This design was run with a modified .lib file in place of the original IHP SG13G2 PDK's. Gate delays, capacitances and power were changed (see the excerpt below), so these are not the results of the original IHP SG13G2. The PDK's .lef, .gds and wire RC files are unchanged.

==> config.mk <==
export PLATFORM = ihp-sg13g2
export DESIGN_NAME = sw_debounce_x4
export DESIGN_NICKNAME = d
export VERILOG_FILES = /design/src/rtl/sw_pkg.sv /design/src/rtl/sw_debounce_ch.sv /design/src/rtl/sw_debounce_x4.sv
export SDC_FILE = /design/constraint.sdc
export NUM_CORES = 1
export LEC_CHECK = 0
export BUFFER_PORTS_ARGS = -buffer_cell sg13g2_buf_2
export CORE_UTILIZATION = 55
export DETAILED_ROUTE_END_ITERATION = 12
export GPL_TIMING_DRIVEN = 1
export LIB_FILES = /design/modified/sg13g2_stdcell_typ_1p20V_25C.lib
export PLACE_DENSITY = 0.74
export SETUP_SLACK_MARGIN = 0.05
export SLEW_MARGIN = 30
export SYNTH_ARGS = -nofsm -noshare
export SYNTH_HDL_FRONTEND = slang
export SYNTH_HIERARCHICAL = 1
export SYNTH_SLANG_ARGS = --single-unit
==> constraint.sdc <==
create_clock -name clk -period 3.6 [get_ports clk]
set_input_delay 0.18 -clock clk [delete_from_list [all_inputs] [get_ports clk]]
set_output_delay 0.18 -clock clk [all_outputs]
set_load 0.03 [all_outputs]
==> src/rtl/sw_pkg.sv <==
// Shared constants and types for the switch input-conditioning block.
package sw_pkg;

  localparam int SW_N_CH           = 4;
  localparam int SW_SYNC_STAGES    = 2;
  // 10 ms at 100 MHz
  localparam int SW_DEBOUNCE_CYCLES = 1_000_000;

  typedef enum logic {
    STABLE  = 1'b0,
    PENDING = 1'b1
  } ch_state_t;

endpackage

==> src/rtl/sw_debounce_ch.sv <==
// One switch channel: synchroniser, consecutive-sample debounce counter,
// clean level register and registered rise/fall pulses.
module sw_debounce_ch
  import sw_pkg::*;
#(
  parameter int SYNC_STAGES     = SW_SYNC_STAGES,
  parameter int DEBOUNCE_CYCLES = SW_DEBOUNCE_CYCLES
) (
  input  logic clk,
  input  logic resetn,
  input  logic debounce_en,
  input  logic sw_raw,
  output logic sw_clean,
  output logic sw_rise,
  output logic sw_fall
);

  localparam int CNT_W = $clog2(DEBOUNCE_CYCLES);
  // Acceptance happens at this value, so the counter never wraps.
  localparam logic [CNT_W-1:0] CNT_TERM = CNT_W'(DEBOUNCE_CYCLES - 1);

  generate
    if (SYNC_STAGES < 2) begin : g_bad_sync
      $error("sw_debounce_ch: SYNC_STAGES must be >= 2");
    end
    if (DEBOUNCE_CYCLES < 2) begin : g_bad_deb
      $error("sw_debounce_ch: DEBOUNCE_CYCLES must be >= 2");
    end
  endgenerate

  logic [SYNC_STAGES-1:0] sync_chain;
  logic                   sync;

  ch_state_t        state, state_next;
  logic [CNT_W-1:0] cnt, cnt_next;
  logic             clean, clean_next;
  logic             rise, rise_next;
  logic             fall, fall_next;

  assign sync = sync_chain[SYNC_STAGES-1];

  // Plain flop chain into clk; nothing between stages.
  always_ff @(posedge clk) begin
    if (!resetn) sync_chain <= '0;
    else         sync_chain <= {sync_chain[SYNC_STAGES-2:0], sw_raw};
  end

  // State, counter, clean level and pulse registers.
  always_ff @(posedge clk) begin
    if (!resetn) begin
      state <= STABLE;
      cnt   <= '0;
      clean <= 1'b0;
      rise  <= 1'b0;
      fall  <= 1'b0;
    end else begin
      state <= state_next;
      cnt   <= cnt_next;
      clean <= clean_next;
      rise  <= rise_next;
      fall  <= fall_next;
    end
  end

  // Next-state: bypass tracks sync directly; otherwise count consecutive
  // differing samples and accept on the terminal count.
  always_comb begin
    state_next = state;
    cnt_next   = cnt;
    clean_next = clean;
    rise_next  = 1'b0;
    fall_next  = 1'b0;
    if (!debounce_en) begin
      state_next = STABLE;
      cnt_next   = '0;
      clean_next = sync;
      rise_next  = sync & ~clean;
      fall_next  = ~sync & clean;
    end else begin
      unique case (state)
        STABLE: begin
          if (sync != clean) begin
            state_next = PENDING;
            cnt_next   = CNT_W'(1);
          end
        end
        PENDING: begin
          if (sync == clean) begin
            state_next = STABLE;
            cnt_next   = '0;
          end else if (cnt == CNT_TERM) begin
            state_next = STABLE;
            cnt_next   = '0;
            clean_next = sync;
            rise_next  = sync;
            fall_next  = ~sync;
          end else begin
            cnt_next = cnt + CNT_W'(1);
          end
        end
        default: begin
          state_next = STABLE;
          cnt_next   = '0;
        end
      endcase
    end
  end

  assign sw_clean = clean;
  assign sw_rise  = rise;
  assign sw_fall  = fall;

endmodule

==> src/rtl/sw_debounce_x4.sv <==
// Input conditioning for the 4-switch controller: N_CH independent
// synchronise-and-debounce channels with edge pulses.
module sw_debounce_x4
  import sw_pkg::*;
#(
  parameter int N_CH            = SW_N_CH,
  parameter int SYNC_STAGES     = SW_SYNC_STAGES,
  parameter int DEBOUNCE_CYCLES = SW_DEBOUNCE_CYCLES
) (
  input  logic            clk,
  input  logic            resetn,
  input  logic            debounce_en,
  input  logic [N_CH-1:0] sw_raw,
  output logic [N_CH-1:0] sw_clean,
  output logic [N_CH-1:0] sw_rise,
  output logic [N_CH-1:0] sw_fall
);

  // One fully independent channel per switch pin.
  for (genvar i = 0; i < N_CH; i++) begin : g_ch
    sw_debounce_ch #(
      .SYNC_STAGES    (SYNC_STAGES),
      .DEBOUNCE_CYCLES(DEBOUNCE_CYCLES)
    ) u_ch (
      .clk        (clk),
      .resetn     (resetn),
      .debounce_en(debounce_en),
      .sw_raw     (sw_raw[i]),
      .sw_clean   (sw_clean[i]),
      .sw_rise    (sw_rise[i]),
      .sw_fall    (sw_fall[i])
    );
  end

endmodule

==> ihp-sg13g2_excerpts/config.mk <==
# Some lines of ihp-sg13g2/config.mk
# The design's config.mk overrides what is set with ?=.
export DONT_USE_CELLS += \
sg13g2_lgcp_1 \
sg13g2_sighold \
sg13g2_slgcp_1 \
sg13g2_dfrbp_2
export IO_PLACER_V ?= Metal2
export IO_PLACER_H ?= Metal3
export CORE_MARGIN ?= 17.5
export PLACE_DENSITY ?= 0.65
export MIN_ROUTING_LAYER    ?= Metal2
export MAX_ROUTING_LAYER    ?= Metal5
==> ihp-sg13g2_excerpts/tech.lef <==
# Some lines of ihp-sg13g2/lef/sg13g2_tech.lef
LAYER Metal2
  TYPE ROUTING ;
  DIRECTION VERTICAL ;
  PITCH 0.48 ;
  WIDTH 0.20 ;
END Metal2
LAYER Metal3
  TYPE ROUTING ;
  DIRECTION HORIZONTAL ;
  PITCH 0.42 ;
  WIDTH 0.20 ;
END Metal3
LAYER Metal4
  TYPE ROUTING ;
  DIRECTION VERTICAL ;
  PITCH 0.48 ;
  WIDTH 0.20 ;
END Metal4
LAYER Metal5
  TYPE ROUTING ;
  DIRECTION HORIZONTAL ;
  PITCH 0.42 ;
  WIDTH 0.20 ;
END Metal5
# Some lines of ihp-sg13g2/lef/sg13g2_stdcell.lef
SITE CoreSite
  CLASS CORE ;
  SIZE 0.48 BY 3.78 ;
END CoreSite
==> ihp-sg13g2_excerpts/setRC.tcl <==
# Some lines of ihp-sg13g2/setRC.tcl
# kohm/um and pF/um, for estimates until the routed wires are extracted.
set_layer_rc -layer Metal2 -resistance 2.53519E-03 -capacitance 1.69121E-04
set_layer_rc -layer Metal3 -resistance 1.54329E-03 -capacitance 1.82832E-04
set_layer_rc -layer Metal4 -resistance 6.31424E-04 -capacitance 1.66454E-04
set_layer_rc -layer Metal5 -resistance 6.84051E-04 -capacitance 8.57431E-05
set_wire_rc -signal -resistance 2.07259E-03 -capacitance 1.73072E-04
set_wire_rc -clock -resistance 2.48603E-03 -capacitance 1.44812E-04
==> ihp-sg13g2_excerpts/modified/cells.lib <==
/* modified .lib: these are not the original PDK's values */
/* Excerpt of the modified library that the flow read. Cells: for some kinds of gate, the type with
   the most instances after synthesis (run 1). It also covers part of the worst setup path after
   synthesis (run 1). Delay tables are given for some arcs of that path, cut to the rows and columns
   near its slews and loads. Where several tables fit an arc's edges, the slowest sets its delay;
   tables that set no delay on this path are left out. Further tables are examples, with their first
   few index points only. Everything else is left out. */
/* /design/modified/sg13g2_stdcell_typ_1p20V_25C.lib (modified) */
library (sg13g2_stdcell_typ_1p20V_25C) {
  delay_model : table_lookup;
  capacitive_load_unit (1,pf);
  leakage_power_unit : "1pW";
  time_unit : "1ns";
  voltage_unit : "1V";
  nom_voltage : 1.2;
  power_lut_template (POWER_7x7ds1) {
    variable_1 : input_transition_time;
    variable_2 : total_output_net_capacitance;
  }
  lu_table_template (TIMING_DELAY_7x7ds1) {
    variable_1 : input_net_transition;
    variable_2 : total_output_net_capacitance;
  }
  power_lut_template (passive_POWER_7x1ds1) {
    variable_1 : input_transition_time;
  }
  cell (sg13g2_a21oi_1) {
    area : 9.072;
    cell_leakage_power : 151.11;
    pin (Y) {
      direction : "output";
      function : "!((A1*A2)+B1)";
      timing () {
        related_pin : "A1";
        timing_sense : negative_unate;
        timing_type : combinational;
        cell_rise (TIMING_DELAY_7x7ds1) {
          index_1 ("0.0186, 0.0966, 0.174");
          index_2 ("0.001, 0.0234, 0.039");
          values ( \
            "0.0525394, 0.200147, 0.300984", \
            "0.0813655, 0.236501, 0.337813", \
            "0.097145, 0.267066, 0.369667" \
          );
        }
      }
      internal_power () {
        related_pin : "B1";
        rise_power (POWER_7x7ds1) {
          index_1 ("0.0186, 0.0966, 0.174");
          index_2 ("0.001, 0.0234, 0.039");
          values ( \
            "0.00266778, 0.00320006, 0.00315096", \
            "0.00259707, 0.00290401, 0.00296115", \
            "0.00278027, 0.00281295, 0.00288373" \
          );
        }
      }
    }
    pin (A1) {
      direction : "input";
      capacitance : 0.00409893;
      rise_capacitance : 0.00406085;
      fall_capacitance : 0.00413701;
    }
    pin (A2) {
      direction : "input";
      capacitance : 0.00414731;
      rise_capacitance : 0.00421032;
      fall_capacitance : 0.0040843;
    }
    pin (B1) {
      direction : "input";
      capacitance : 0.00391447;
      rise_capacitance : 0.00401037;
      fall_capacitance : 0.00381859;
    }
  }
  cell (sg13g2_and2_1) {
    area : 9.072;
    cell_leakage_power : 103.208;
    pin (X) {
      direction : "output";
      function : "(A*B)";
      timing () {
        related_pin : "A";
        timing_sense : positive_unate;
        timing_type : combinational;
        cell_rise (TIMING_DELAY_7x7ds1) {
          index_1 ("0.0186, 0.0966");
          index_2 ("0.001, 0.0234");
          values ( \
            "0.0662975, 0.135082", \
            "0.0984872, 0.168245" \
          );
        }
      }
    }
    pin (A) {
      direction : "input";
      capacitance : 0.00272054;
      rise_capacitance : 0.00272248;
      fall_capacitance : 0.00271859;
    }
    pin (B) {
      direction : "input";
      capacitance : 0.00271365;
      rise_capacitance : 0.00277077;
      fall_capacitance : 0.00265653;
    }
  }
  cell (sg13g2_buf_1) {
    area : 7.2576;
    cell_leakage_power : 93.7694;
    pin (X) {
      direction : "output";
      function : "A";
      timing () {
        related_pin : "A";
        timing_sense : positive_unate;
        timing_type : combinational;
        cell_rise (TIMING_DELAY_7x7ds1) {
          index_1 ("0.0186, 0.0966");
          index_2 ("0.001, 0.0234, 0.039");
          values ( \
            "0.0611321, 0.141837, 0.195436", \
            "0.102058, 0.18355, 0.237236" \
          );
        }
      }
    }
    pin (A) {
      direction : "input";
      capacitance : 0.00239919;
      rise_capacitance : 0.00243029;
      fall_capacitance : 0.00236809;
    }
  }
  cell (sg13g2_dfrbpq_1) {
    area : 48.9888;
    cell_leakage_power : 316.52;
    pin (Q) {
      direction : "output";
      function : "IQ";
      timing () {
        related_pin : "CLK";
        timing_sense : non_unate;
        timing_type : rising_edge;
        cell_rise (TIMING_DELAY_7x7ds1) {
          index_1 ("0.0186, 0.0966");
          index_2 ("0.001, 0.0234, 0.039");
          values ( \
            "0.200079, 0.283592, 0.339036", \
            "0.24817, 0.332419, 0.388012" \
          );
        }
      }
    }
    pin (CLK) {
      direction : "input";
      capacitance : 0.00396064;
      rise_capacitance : 0.00424617;
      fall_capacitance : 0.00362752;
      internal_power () {
        rise_power (passive_POWER_7x1ds1) {
          index_1 ("0.0186, 0.0966, 0.174");
          values ( \
            "0.00972118, 0.00938124, 0.00940447" \
          );
        }
      }
    }
    pin (D) {
      direction : "input";
      capacitance : 0.00203006;
      rise_capacitance : 0.00201563;
      fall_capacitance : 0.0020445;
    }
    pin (RESET_B) {
      direction : "input";
      capacitance : 0.00727392;
      rise_capacitance : 0.00728812;
      fall_capacitance : 0.00726208;
    }
    ff (IQ,IQN) {
      clear : "RESET_B'";
      clocked_on : "CLK";
      next_state : "D";
    }
  }
  cell (sg13g2_inv_1) {
    area : 5.4432;
    cell_leakage_power : 65.5233;
    pin (Y) {
      direction : "output";
      function : "!(A)";
      timing () {
        related_pin : "A";
        timing_sense : negative_unate;
        timing_type : combinational;
        cell_rise (TIMING_DELAY_7x7ds1) {
          index_1 ("0.0186, 0.0966");
          index_2 ("0.001, 0.0234");
          values ( \
            "0.0320809, 0.132439", \
            "0.0621401, 0.198711" \
          );
        }
      }
    }
    pin (A) {
      direction : "input";
      capacitance : 0.00349829;
      rise_capacitance : 0.00356142;
      fall_capacitance : 0.00343517;
    }
  }
  cell (sg13g2_mux2_1) {
    area : 18.144;
    cell_leakage_power : 169.974;
    pin (X) {
      direction : "output";
      function : "(!S*A0)+(S*A1)";
      timing () {
        related_pin : "S";
        timing_sense : negative_unate;
        timing_type : combinational;
        when : "(A0 * !A1)";
        cell_fall (TIMING_DELAY_7x7ds1) {
          index_1 ("0.0966, 0.174, 0.3294");
          index_2 ("0.001, 0.0234");
          values ( \
            "0.175432, 0.242757", \
            "0.197131, 0.264336", \
            "0.228258, 0.295558" \
          );
        }
      }
    }
    pin (A0) {
      direction : "input";
      capacitance : 0.00342008;
      rise_capacitance : 0.0034723;
      fall_capacitance : 0.00336784;
    }
    pin (A1) {
      direction : "input";
      capacitance : 0.00354807;
      rise_capacitance : 0.00360009;
      fall_capacitance : 0.00349605;
    }
    pin (S) {
      direction : "input";
      capacitance : 0.00621188;
      rise_capacitance : 0.00626881;
      fall_capacitance : 0.00615496;
    }
  }
  cell (sg13g2_nand2_1) {
    area : 7.2576;
    cell_leakage_power : 51.1847;
    pin (Y) {
      direction : "output";
      function : "!(A*B)";
    }
    pin (A) {
      direction : "input";
      capacitance : 0.00300137;
      rise_capacitance : 0.00304475;
      fall_capacitance : 0.00295799;
    }
    pin (B) {
      direction : "input";
      capacitance : 0.00309724;
      rise_capacitance : 0.00321987;
      fall_capacitance : 0.00297461;
    }
  }
  cell (sg13g2_nand4_1) {
    area : 10.8864;
    pin (Y) {
      direction : "output";
      function : "!(A*B*C*D)";
      timing () {
        related_pin : "C";
        timing_sense : negative_unate;
        timing_type : combinational;
        cell_fall (TIMING_DELAY_7x7ds1) {
          index_1 ("0.0186, 0.0966, 0.174, 0.3294");
          index_2 ("0.001, 0.0234");
          values ( \
            "0.107698, 0.349675", \
            "0.142582, 0.390459", \
            "0.166958, 0.425911", \
            "0.202962, 0.489588" \
          );
        }
      }
    }
    pin (A) {
      direction : "input";
      capacitance : 0.00298587;
      rise_capacitance : 0.00301857;
      fall_capacitance : 0.00295316;
    }
    pin (B) {
      direction : "input";
      capacitance : 0.00313075;
      rise_capacitance : 0.00323126;
      fall_capacitance : 0.00303024;
    }
    pin (C) {
      direction : "input";
      capacitance : 0.00315023;
      rise_capacitance : 0.00326396;
      fall_capacitance : 0.00303651;
    }
    pin (D) {
      direction : "input";
      capacitance : 0.00311931;
      rise_capacitance : 0.00324612;
      fall_capacitance : 0.00299252;
    }
  }
  cell (sg13g2_nor2_1) {
    area : 7.2576;
    cell_leakage_power : 51.4126;
    pin (Y) {
      direction : "output";
      function : "!(A+B)";
      internal_power () {
        related_pin : "B";
        rise_power (POWER_7x7ds1) {
          index_1 ("0.0186, 0.0966, 0.174");
          index_2 ("0.001, 0.0234");
          values ( \
            "0.00259791, 0.00308382", \
            "0.00250089, 0.00278923", \
            "0.0026801, 0.00276351" \
          );
        }
      }
    }
    pin (A) {
      direction : "input";
      capacitance : 0.00304068;
      rise_capacitance : 0.00301218;
      fall_capacitance : 0.00306918;
    }
    pin (B) {
      direction : "input";
      capacitance : 0.00291906;
      rise_capacitance : 0.00299277;
      fall_capacitance : 0.00284534;
    }
  }
  cell (sg13g2_nor2_2) {
    area : 10.8864;
    pin (Y) {
      direction : "output";
      function : "!(A+B)";
      timing () {
        related_pin : "B";
        timing_sense : negative_unate;
        timing_type : combinational;
        cell_rise (TIMING_DELAY_7x7ds1) {
          index_1 ("0.3294, 0.6408, 1.263");
          index_2 ("0.001, 0.0234, 0.039");
          values ( \
            "0.10367, 0.276746, 0.360027", \
            "0.12963, 0.359802, 0.468347", \
            "0.16381, 0.467735, 0.61362" \
          );
        }
      }
    }
    pin (A) {
      direction : "input";
      capacitance : 0.00580332;
      rise_capacitance : 0.0057576;
      fall_capacitance : 0.00584904;
    }
    pin (B) {
      direction : "input";
      capacitance : 0.00560432;
      rise_capacitance : 0.00575112;
      fall_capacitance : 0.00545751;
    }
  }
  cell (sg13g2_o21ai_1) {
    area : 9.072;
    cell_leakage_power : 116.509;
    pin (Y) {
      direction : "output";
      function : "!((A1+A2)*B1)";
      timing () {
        related_pin : "A2";
        timing_sense : negative_unate;
        timing_type : combinational;
        cell_rise (TIMING_DELAY_7x7ds1) {
          index_1 ("0.0966, 0.174, 0.3294");
          index_2 ("0.001, 0.0234, 0.039");
          values ( \
            "0.130967, 0.375468, 0.535977", \
            "0.161728, 0.427325, 0.588486", \
            "0.206106, 0.523723, 0.694382" \
          );
        }
      }
    }
    pin (A1) {
      direction : "input";
      capacitance : 0.00465274;
      rise_capacitance : 0.00478057;
      fall_capacitance : 0.00452491;
    }
    pin (A2) {
      direction : "input";
      capacitance : 0.00461003;
      rise_capacitance : 0.00486801;
      fall_capacitance : 0.00435205;
    }
    pin (B1) {
      direction : "input";
      capacitance : 0.00442929;
      rise_capacitance : 0.00455348;
      fall_capacitance : 0.0043051;
    }
  }
  cell (sg13g2_or3_1) {
    area : 12.7008;
    cell_leakage_power : 99.9769;
    pin (X) {
      direction : "output";
      function : "(A+B+C)";
      timing () {
        related_pin : "A";
        timing_sense : positive_unate;
        timing_type : combinational;
        cell_rise (TIMING_DELAY_7x7ds1) {
          index_1 ("0.0186, 0.0966, 0.174");
          index_2 ("0.001, 0.0234");
          values ( \
            "0.0735943, 0.150705", \
            "0.120204, 0.197764", \
            "0.151892, 0.230697" \
          );
        }
      }
    }
    pin (A) {
      direction : "input";
      capacitance : 0.00249046;
      rise_capacitance : 0.00250062;
      fall_capacitance : 0.00248031;
    }
    pin (B) {
      direction : "input";
      capacitance : 0.00242652;
      rise_capacitance : 0.0024618;
      fall_capacitance : 0.00239124;
    }
    pin (C) {
      direction : "input";
      capacitance : 0.00230696;
      rise_capacitance : 0.00239941;
      fall_capacitance : 0.00221451;
    }
  }
  cell (sg13g2_tiehi) {
    area : 7.2576;
    cell_leakage_power : 58.6468;
    pin (L_HI) {
      direction : "output";
      function : "1";
    }
  }
  cell (sg13g2_xor2_1) {
    area : 14.5152;
    cell_leakage_power : 138.613;
    pin (X) {
      direction : "output";
      function : "(A^B)";
      timing () {
        related_pin : "A";
        timing_sense : non_unate;
        timing_type : combinational;
        cell_rise (TIMING_DELAY_7x7ds1) {
          index_1 ("0.0186, 0.0966, 0.174");
          index_2 ("0.001, 0.0234, 0.039");
          values ( \
            "0.0599007, 0.19448, 0.286654", \
            "0.0890864, 0.228242, 0.320716", \
            "0.106947, 0.256663, 0.34991" \
          );
        }
      }
    }
    pin (A) {
      direction : "input";
      capacitance : 0.00666451;
      rise_capacitance : 0.00674383;
      fall_capacitance : 0.00658518;
    }
    pin (B) {
      direction : "input";
      capacitance : 0.00595731;
      rise_capacitance : 0.00605145;
      fall_capacitance : 0.00586316;
    }
  }
}
(results with the modified .lib)
# == Use of the excerpt's cells after synthesis (run 1) ==
# synth_cells_by_type
cell,n,total_area_um2
dfrbpq_1,104,5094.8
nor2_1,68,493.5
a21oi_1,62,562.5
inv_1,55,299.4
nand2_1,54,391.9
nand4_1,53,577.0
o21ai_1,52,471.7
and2_1,35,317.5
buf_1,25,181.4
mux2_1,4,72.6
xor2_1,4,58.1
tiehi,4,29.0
or3_1,3,38.1
nor2_2,3,32.7
types not in the excerpt (16),175,1938.5
all cells,701,10558.7

# == Cell delays on the worst setup path before layout (run 1) ==
# No wires, ideal clock.
# synth_launch
path_type,register to register
launch_clock_arrival_ns,0.0000
# synth_path_arcs
cell,pins,edges,in_slew_ns,fanout,load_cap_pF,arc_delay_ns,t_out_ns
dfrbpq_1,CLK -> Q,rise -> rise,0.0000,5,0.0166,0.2467,0.2467
nand4_1,C -> Y,rise -> fall,0.0987,5,0.0228,0.3843,0.6310
nor2_2,B -> Y,fall -> rise,0.3781,4,0.0156,0.2263,0.8572
nand4_1,C -> Y,rise -> fall,0.1931,5,0.0158,0.3449,1.2022
o21ai_1,A2 -> Y,fall -> rise,0.2960,3,0.0117,0.3434,1.5455
mux2_1,S -> X,rise -> fall,0.2805,1,0.0020,0.2216,1.7671
# synth_path_end
arrival_ns,1.7671
t_required_ns,3.4432
path_slack_ns,1.6760

(results with the modified .lib)
==> results of run 1 <==
repair_timing:
action,in CTS,in global routing
hold buffers,6,0
hold endpoints to repair,5,0
setup buffers,0,0
sequential cells by signal (all words and copies together), names as in the netlist:
name / count
g_ch.u_ch/sync_chain: 8
g_ch.u_ch/state: 4
g_ch.u_ch/cnt: 80
g_ch.u_ch/sw_rise: 4
g_ch.u_ch/sw_clean: 4
g_ch.u_ch/sw_fall: 4
how the worst min path moves through the flow:
stage                                     from                          to  slack [ps]  cells past startpoint
floorplan                               resetn  g_ch[0].u_ch/sync_chain[0]         280                      1
global placement    g_ch[0].u_ch/sync_chain[0]  g_ch[0].u_ch/sync_chain[1]         310                      1
detailed placement  g_ch[1].u_ch/sync_chain[0]  g_ch[1].u_ch/sync_chain[1]         310                      1
CTS                                debounce_en         g_ch[2].u_ch/cnt[7]         170                      3
global route                       debounce_en       g_ch[0].u_ch/sw_clean         170                      3
finish                             debounce_en         g_ch[2].u_ch/cnt[8]         190                      3
cells in the final DEF, fill, tap and decap left out, drive strengths merged:
master and count:
nand2 54, nor3 18, xor2 4, a221oi 1, dfrbpq 104, or2 1
nand3b 17, nor2 71, or4 2, tiehi 104, inv 55, o21ai 52
dlygate4sd3 6, and4 11, mux2 4, a21oi 62, nor2b 7, nand4 53
a22oi 28, a21o 6, nor4 17, and2 35, or3 3, and3 12
nand3 38, nand2b 16, buf 80
stage by stage:
step	total power (W)	setup slack, ps
floorplan	0.001483	1676
global placement	0.001505	1153
detailed placement	0.001507	1048
CTS	0.002129	1019
global route	0.002187	697.5
finish	0.002109	979.3
power by group through the flow:
stage	clock network, W	registers (W)	logic [W]
finish	0.000619	0.00140	0.0000929
global route	0.000686	0.00140	0.000105
CTS	0.000641	0.00140	0.0000908
detailed placement	0	0.00142	0.0000874
global placement	0	0.00142	0.0000858
floorplan	0	0.00142	0.0000645
worst max-delay path, stage by stage, from the launching register on:
cell	delay, ps
dfrbpq_1	310
nand4_1	500
nor3_2	380
nand4_1	580
o21ai_1	460
and4_1	230
cell type report:
type | instances | area, µm²
fill | 950 | 6684
inverter | 55 | 299.4
multi-input combinational | 512 | 4941
timing repair buffer | 61 | 529.8
sequential | 104 | 5095
clock buffer | 25 | 508.0
tie | 104 | 754.8
logic make-up after synthesis:
group,share of synthesized area (%)
AO/OA/AOI/OAI,13.53
XOR/XNOR,0.5499
buffers and inverters,4.691
flip-flops,48.25
multiplexers,0.6874
other,0.2749
AND/OR/NAND/NOR,32.01
metal layers:
metal / vias up / GRT usage [%] / wire (µm)
Metal5: - / 0 / 4
Metal4: 2 / 0.02986 / 823
Metal3: 197 / 11.23 / 7166
Metal2: 2358 / 21.22 / 9160
Metal1: 2795 / - / -
==> impl_metrics.tcl, run 1 <==
set metrics [dict create \
    path_clk_slew_ps 50 \
    htreeDepth 4 \
    r2r_slack_ps 980 \
    place_area_um2 11520 \
    vias 5352 \
    synth-seq-cells 104 \
    antenna_left 0 \
    r2r_cells 5 \
    start_util_pct 56.13 \
    power.leakage_nw 438.9 \
    drive_gt1_share_pct 6.156 \
    required_ps 3890 \
    die_h_um 173.6 \
    yosysMostFrequentCell "dfrbpq_1" \
    finalCritPeriodShare_pct 72.80 \
    vdd_drop_max_v 0.002588 \
    end_kind "flop" \
    ctsResizeCount 0 \
    synth.top_cells.by_area "dfrbpq_1 48%, nand4_1 5.5%, a21oi_1 5.3%, nor2_1 4.7%, o21ai_1 4.5%" \
    grt_pass1_vias 5037 \
    fin_crit_ps 2621 \
    wl_per_cell_um 19.92 \
    rsz0062_at_grt "false" \
    worstReg2RegStart "g_ch[3].u_ch/cnt[0]" \
    nets 862 \
    worstPathArrival_ps 2910 \
    antenna_found_initial 0 \
    routed_wl_um 17150 \
    ios 19 \
    clk_path_buf_depth 2 \
    clk_latency_ps 450 \
    grt_pass1_wl_um 28860 \
    core_um2 18810 \
    status "finished with violations" \
    cts_made_buffers 17 \
    syn_area_per_cell_um2 15.06 \
    hold_ws_ps 192.8 \
    area_growth_pct 14.84 \
    final_area_um2 12130 \
    drtIter0Drc 331 \
    power.switching_w 0.0004158 \
    synth_commonest_cells "104 x dfrbpq_1, 68 x nor2_1, 62 x a21oi_1" \
    path_class "reg2reg" \
    fin_util_pct 64.47 \
    p_seq_share_pct 66.3 \
    gp_congestion 0.4676 \
    worst_pin_slew_ps 686.5 \
    grt_overflow 0 \
    synth_top_area_share_pct 48.25 \
    pwr-share-clk_pct 29.3 \
    synth_cell_types 30 \
    synth_ff_type "dfrbpq_1" \
    hold_viol_final 0 \
    maxSlewViolCount 0 \
    firstDrtPassIters 5 \
    synth_top_area_cell "dfrbpq_1" \
    violations "max-fanout violations" \
    syn-instance-count 701 \
    finalNonFillerCells 861 \
    switching_share_pct 19.71 \
    setup_tns_ps 0 \
    dp_hpwl_um 12680 \
    placed_cells 830 \
    critical_path.max_fanout 7 \
    die_w_um 173.6 \
    dieArea_um2 30120 \
    r2r-end "g_ch[3].u_ch/sw_fall" \
    taps 0 \
    hp-class "in2reg" \
    fmax_ghz 0.3816 \
    root_buffer "buf_4" \
    startpoint "g_ch[3].u_ch/cnt[0]" \
    cts_tree "done" \
    yosysWarnings 7 \
    combPwrFrac_pct 4.4 \
    port_buffers 18 \
    p_int_w 0.001693 \
    drc 0 \
    grt_max_degree 17 \
    n_antenna_cell 0 \
    drv_cap 0 \
    setup_viol 0 \
    ys_seq_area_share_pct 48.25 \
    relSlewSlack_pct 72.62 \
    numClockSinks 104 \
    rows 36 \
    endpoint "g_ch[3].u_ch/sw_fall" \
    grt_util_all_layers_pct 7.820 \
    via_per_inst 6.216 \
    drv_fanout 1 \
    skew_ps 8.491 \
    setup.worst_path.start_class "flop" \
    synth_area_um2 10560 \
    power_density_nw_per_um2 173.9 \
]
No activity file was read; power rests on OpenSTA's default activity.
==> run 2: changes to the inputs <==
--- a/config.mk
+++ b/config.mk
@@ -10,7 +10,7 @@
 export DETAILED_ROUTE_END_ITERATION = 12
 export GPL_TIMING_DRIVEN = 1
 export LIB_FILES = /design/modified/sg13g2_stdcell_typ_1p20V_25C.lib
-export PLACE_DENSITY = 0.74
+export PLACE_DENSITY = 0.77
 export SETUP_SLACK_MARGIN = 0.05
 export SLEW_MARGIN = 30
 export SYNTH_ARGS = -nofsm -noshare
==> constraint.sdc (replaced) <==
create_clock -name clk -period 2.25 [get_ports clk]
set_input_delay 0.1125 -clock clk [delete_from_list [all_inputs] [get_ports clk]]
set_output_delay 0.1125 -clock clk [all_outputs]
set_load 0.03 [all_outputs]
(results with the modified .lib)
==> impl_metrics.tcl, run 2 (synthesized netlist as in run 1, its figures left out) <==
set metrics [dict create \
    status "finished with violations" \
    violations "max-fanout violations" \
    area_growth_pct 16.44 \
    nets 885 \
    n_antenna_cell 0 \
    ios 19 \
    pre_cts_ws_ps 151.4 \
    mostFrequentLayoutCells "104 x dfrbpq_1, 104 x tiehi, 67 x nor2_1" \
    drtIter0Drc 404 \
    core_um2 18810 \
    drc 0 \
    routed_wl_um 17830 \
    grt_max_degree 17 \
    gp_congestion 0.4641 \
    worst_pin_slew_ps 491.4 \
    setup_tns_ps 0 \
    top_regs "g_ch.u_ch/cnt x80, g_ch.u_ch/sync_chain x8" \
    top_register "g_ch.u_ch/cnt" \
    dieArea_um2 30120 \
    clk_path_buf_depth 2 \
    switching_share_pct 19.69 \
    finalNonFillerCells 884 \
    root_buffer "buf_4" \
    drive_gt1_share_pct 6.787 \
    clk_latency_ps 450 \
    grt_pass1_wl_um 30520 \
    vias 5458 \
    largest_reg_flops 80 \
    combPwrFrac_pct 4.4 \
    die_w_um 173.6 \
    finalWorstSetupSlack_ps 201.6 \
    setup_viol 0 \
    finalCritPeriodShare_pct 91.04 \
    setup.worst_path.start_class "flop" \
    grt_pass1_vias 5234 \
    pwr-share-clk_pct 29.3 \
    required_ps 2530 \
    critical_path.max_fanout 8 \
    die_h_um 173.6 \
    cts_made_buffers 17 \
    end_kind "flop" \
    port_buffers 18 \
    grt_overflow 0 \
    taps 0 \
    via_per_inst 6.174 \
    fmax_ghz 0.4882 \
    p_int_w 0.002709 \
    wl_per_cell_um 20.17 \
    cts_tree "done" \
    p_seq_share_pct 66.3 \
    fin_crit_ps 2048 \
    path_clk_slew_ps 50 \
    fin_util_pct 65.36 \
    power.switching_w 0.0006645 \
    start_util_pct 56.13 \
    hp-class "in2reg" \
    htreeDepth 4 \
    drv_cap 0 \
    rsz0062_at_grt "false" \
    power.leakage_nw 427.5 \
    maxSlewViolCount 0 \
    power_density_nw_per_um2 274.4 \
    skew_ps 7.101 \
    hold_viol_final 0 \
    worstPathArrival_ps 2330 \
    path_class "reg2reg" \
    firstDrtPassIters 5 \
    grt_util_all_layers_pct 8.268 \
    place_area_um2 11660 \
    drv_fanout 1 \
    relSlewSlack_pct 80.40 \
    antenna_found_initial 0 \
    placed_cells 847 \
    vdd_drop_max_v 0.004897 \
    dp_hpwl_um 13360 \
    final_area_um2 12300 \
    antenna_left 0 \
    numClockSinks 104 \
    rows 36 \
]
==> run 2: cell types whose count changed in the layout (fill, tap and decap cells not counted), sizes merged <==
cell / delta
buf: +25
dlygate4sd3: -2
==> run 2: power groups by stage <==
stage / clock network [W] / registers, W / logic, W
3_5_place_dp: 0 / 0.00227 / 0.000143
6_report: 0.000989 / 0.00224 / 0.000149
2_1_floorplan: 0 / 0.00227 / 0.000103
4_1_cts: 0.00102 / 0.00224 / 0.000146
3_3_place_gp: 0 / 0.00227 / 0.000139
5_1_grt: 0.00109 / 0.00224 / 0.000169
==> run 2: routing by layer <==
| metal | global-route usage, % | vias up | wire length [µm] |
|---|---|---|---|
| Metal5 | 0 | - | 5 |
| Metal4 | 0.01493 | 2 | 950 |
| Metal3 | 11.73 | 203 | 7349 |
| Metal2 | 22.64 | 2410 | 9528 |
| Metal1 | - | 2843 | - |
==> run 2: final cells by class <==
cell class | count | area [µm²]
Clock buffer | 25 | 508.0
Fill cell | 964 | 6516
Inverter | 55 | 299.4
Multi-Input combinational cell | 512 | 4944
Sequential cell | 104 | 5095
Tie cell | 104 | 754.8
Timing Repair Buffer | 84 | 694.9
==> run 2: worst max-delay path: stages, from the launching register on <==
cell	delay (ps)
dfrbpq_1	370
nand4_1	390
nor4_2	510
buf_1	260
nand4_1	210
a22oi_1	140
==> run 2: per-stage QoR <==
step / power (W) / hold WS (ps)
2_1_floorplan: 0.002373 / 211.7
3_3_place_gp: 0.002409 / 295.5
3_5_place_dp: 0.002415 / 298.1
4_1_cts: 0.003406 / 82.45
5_1_grt: 0.003493 / 106.1
6_report: 0.003374 / 109.3
==> run 2: final timing paths <==
| path | startpoint | end | slack [ps] | cells after the start |
|---|---|---|---|---|
| setup / recovery | g_ch[0].u_ch/cnt[0] | g_ch[0].u_ch/cnt[16] | 200 | 5 |
| hold / removal | debounce_en | g_ch[0].u_ch/cnt[8] | 110 | 3 |
| setup reg to reg | g_ch[0].u_ch/cnt[0] | g_ch[0].u_ch/cnt[16] | 200 | 5 |
| hold reg to reg | g_ch[3].u_ch/sync_chain[0] | g_ch[3].u_ch/sync_chain[1] | 330 | 1 |
==> run 2: what timing repair did <==
item / in CTS / in global routing
setup buffers: 0 / 8
hold buffers: 4 / 0
hold endpoints to repair: 4 / 0
resized for setup: 0 / 1
endpoints found under the setup margin: 0 / 13
==> run 3: changes to the inputs <==
--- a/config.mk
+++ b/config.mk
@@ -11,6 +11,7 @@
 export GPL_TIMING_DRIVEN = 1
 export LIB_FILES = /design/modified/sg13g2_stdcell_typ_1p20V_25C.lib
 export PLACE_DENSITY = 0.77
+export RECOVER_POWER = 50
 export SETUP_SLACK_MARGIN = 0.05
 export SLEW_MARGIN = 30
 export SYNTH_ARGS = -nofsm -noshare
==> constraint.sdc (replaced) <==
create_clock -name clk -period 1.8 [get_ports clk]
set_input_delay 0.09 -clock clk [delete_from_list [all_inputs] [get_ports clk]]
set_output_delay 0.09 -clock clk [all_outputs]
set_load 0.03 [all_outputs]
(results with the modified .lib)
==> impl_metrics.tcl, run 3 (synthesized netlist as in run 1, its figures left out) <==
set metrics [dict create \
    status "finished with violations" \
    violations "max-fanout violations" \
    fmax_ghz 0.5621 \
    root_buffer "buf_4" \
    worstPathArrival_ps 2080 \
    taps 0 \
    worstReg2RegStart "g_ch[3].u_ch/cnt[2]" \
    antenna_found_initial 0 \
    worst_pin_slew_ps 385.4 \
    dieArea_um2 30120 \
    die_h_um 173.6 \
    vdd_drop_max_v 0.003588 \
    relSlewSlack_pct 84.63 \
    cpPeakStageDelay_ps 280 \
    grt_overflow 0 \
    place_area_um2 12030 \
    htreeDepth 4 \
    port_buffers 18 \
    cts_made_buffers 17 \
    combPwrFrac_pct 4.7 \
    drv_cap 0 \
    power_density_nw_per_um2 326.8 \
    wl_per_cell_um 19.91 \
    drv_fanout 1 \
    nets 970 \
    p_int_w 0.003421 \
    drtIter0Drc 518 \
    grt_pass1_wl_um 31560 \
    power.switching_w 0.0008723 \
    numClockSinks 104 \
    startpoint "g_ch[3].u_ch/cnt[2]" \
    hold_viol_final 0 \
    crit_slowest_cell "dfrbpq_2" \
    finalCritPeriodShare_pct 98.83 \
    p_seq_share_pct 65.1 \
    skew_ps 7.690 \
    die_w_um 173.6 \
    hold_path_depth 3 \
    via_per_inst 6.163 \
    cts_tree "done" \
    cp_cell_sequence "nand4_1 -> buf_1 -> nor3_2 -> nand4_1 -> buf_1 -> o21ai_1 -> buf_2 -> mux2_1" \
    maxSlewViolCount 0 \
    vias 6015 \
    drc 0 \
    core_um2 18810 \
    crit_cells 8 \
    setup.worst_path.start_class "flop" \
    antenna_left 0 \
    final_area_um2 13140 \
    hold_ws_ps 140.0 \
    critical_path.max_fanout 4 \
    clk_latency_ps 450 \
    fin_crit_ps 1779 \
    critical_path.top_delay_family "simple AND/OR/NAND/NOR gates" \
    dp_hpwl_um 13830 \
    n_antenna_cell 0 \
    top_regs "g_ch.u_ch/cnt x80, g_ch.u_ch/sync_chain x8" \
    start_util_pct 56.13 \
    finalWorstSetupSlack_ps 21.10 \
    grt_pass1_vias 5383 \
    largest_reg_flops 80 \
    grt_util_all_layers_pct 8.592 \
    end_kind "flop" \
    drive_gt1_share_pct 10.86 \
    r2r-end "g_ch[3].u_ch/sw_clean" \
    n_fill_cell 863 \
    path_clk_slew_ps 50 \
    r2r_cells 8 \
    gp_congestion 0.4689 \
    mostFrequentLayoutCells "135 x buf_1, 104 x tiehi, 84 x dfrbpq_1" \
    cp.buffers_inverters 3 \
    pwr-share-clk_pct 30.3 \
    ios 19 \
    required_ps 2110 \
    firstDrtPassIters 5 \
    top_register "g_ch.u_ch/cnt" \
    clk_path_buf_depth 2 \
    endpoint "g_ch[3].u_ch/sw_clean" \
    grt_max_degree 17 \
    path_class "reg2reg" \
    total_power_w 0.004293 \
    rows 36 \
    hp-class "in2reg" \
    area_growth_pct 24.42 \
    power.leakage_nw 393.4 \
    pre_cts_ws_ps -14.83 \
    setup_viol 0 \
    r2r_slack_ps 20 \
    rsz0062_at_grt "true" \
    switching_share_pct 20.32 \
    routed_wl_um 19430 \
    final_common_cell "buf_1" \
]
## run 3: cell types whose count changed in the layout (fill, tap and decap cells not counted), sizes merged
cell,delta
buf,+92
## run 3: worst register-to-register path, stage delays in order, from the launching register on
cell,delay (ps)
dfrbpq_2,280
nand4_1,230
buf_1,150
nor3_2,120
nand4_1,230
buf_1,150
o21ai_1,150
buf_2,160
mux2_1,170
## run 3: stage by stage
stage	instances	TNS (ps)	utilization (%)
finish	976	0	69.84
global route	976	-993.3	69.84
CTS	943	0	67.94
detailed placement	893	-44.02	63.96
global placement	893	0	63.96
floorplan	801	-368.5	-
## run 3: cell type report
class                           instances  area, µm²  share of cell area (%)
Sequential cell                       104       5131                   39.06
Multi-Input combinational cell        512       5030                   38.28
Timing Repair Buffer                  169       1364                   10.39
Tie cell                              104      754.8                   5.745
Clock buffer                           32      558.8                   4.254
Inverter                               55      299.4                   2.279
## run 3: worst min path at each step
stage / slack (ps) / from / endpoint
floorplan: 190 / resetn / g_ch[0].u_ch/sync_chain[0]
global placement: 270 / sw_raw[2] / g_ch[2].u_ch/sync_chain[0]
detailed placement: 270 / sw_raw[2] / g_ch[2].u_ch/sync_chain[0]
CTS: 60 / resetn / g_ch[2].u_ch/sync_chain[0]
global route: 140 / resetn / g_ch[2].u_ch/sync_chain[0]
finish: 140 / resetn / g_ch[2].u_ch/sync_chain[0]
## run 3: power by group through the flow
stage / registers, W / clock network (W) / logic [W]
2_1_floorplan: 0.00284 / 0 / 0.000131
3_3_place_gp: 0.00284 / 0 / 0.000181
3_5_place_dp: 0.00284 / 0 / 0.000186
4_1_cts: 0.00279 / 0.00133 / 0.000191
5_1_grt: 0.00279 / 0.00142 / 0.000225
6_report: 0.00279 / 0.00130 / 0.000200
## run 3: repair_timing
action	in CTS	in global routing
hold buffers	4	0
setup endpoints to repair	28	70
pin swaps	7	39
setup buffers	14	34
gates resized for setup	5	43
hold endpoints to repair	4	0
## run 3: metal layers
layer | vias up | routed length (µm) | GRT usage, %
Metal5 | - | 11 | 0
Metal4 | 2 | 1596 | 0.2538
Metal3 | 335 | 7741 | 11.91
Metal2 | 2661 | 10080 | 23.65
Metal1 | 3017 | - | -
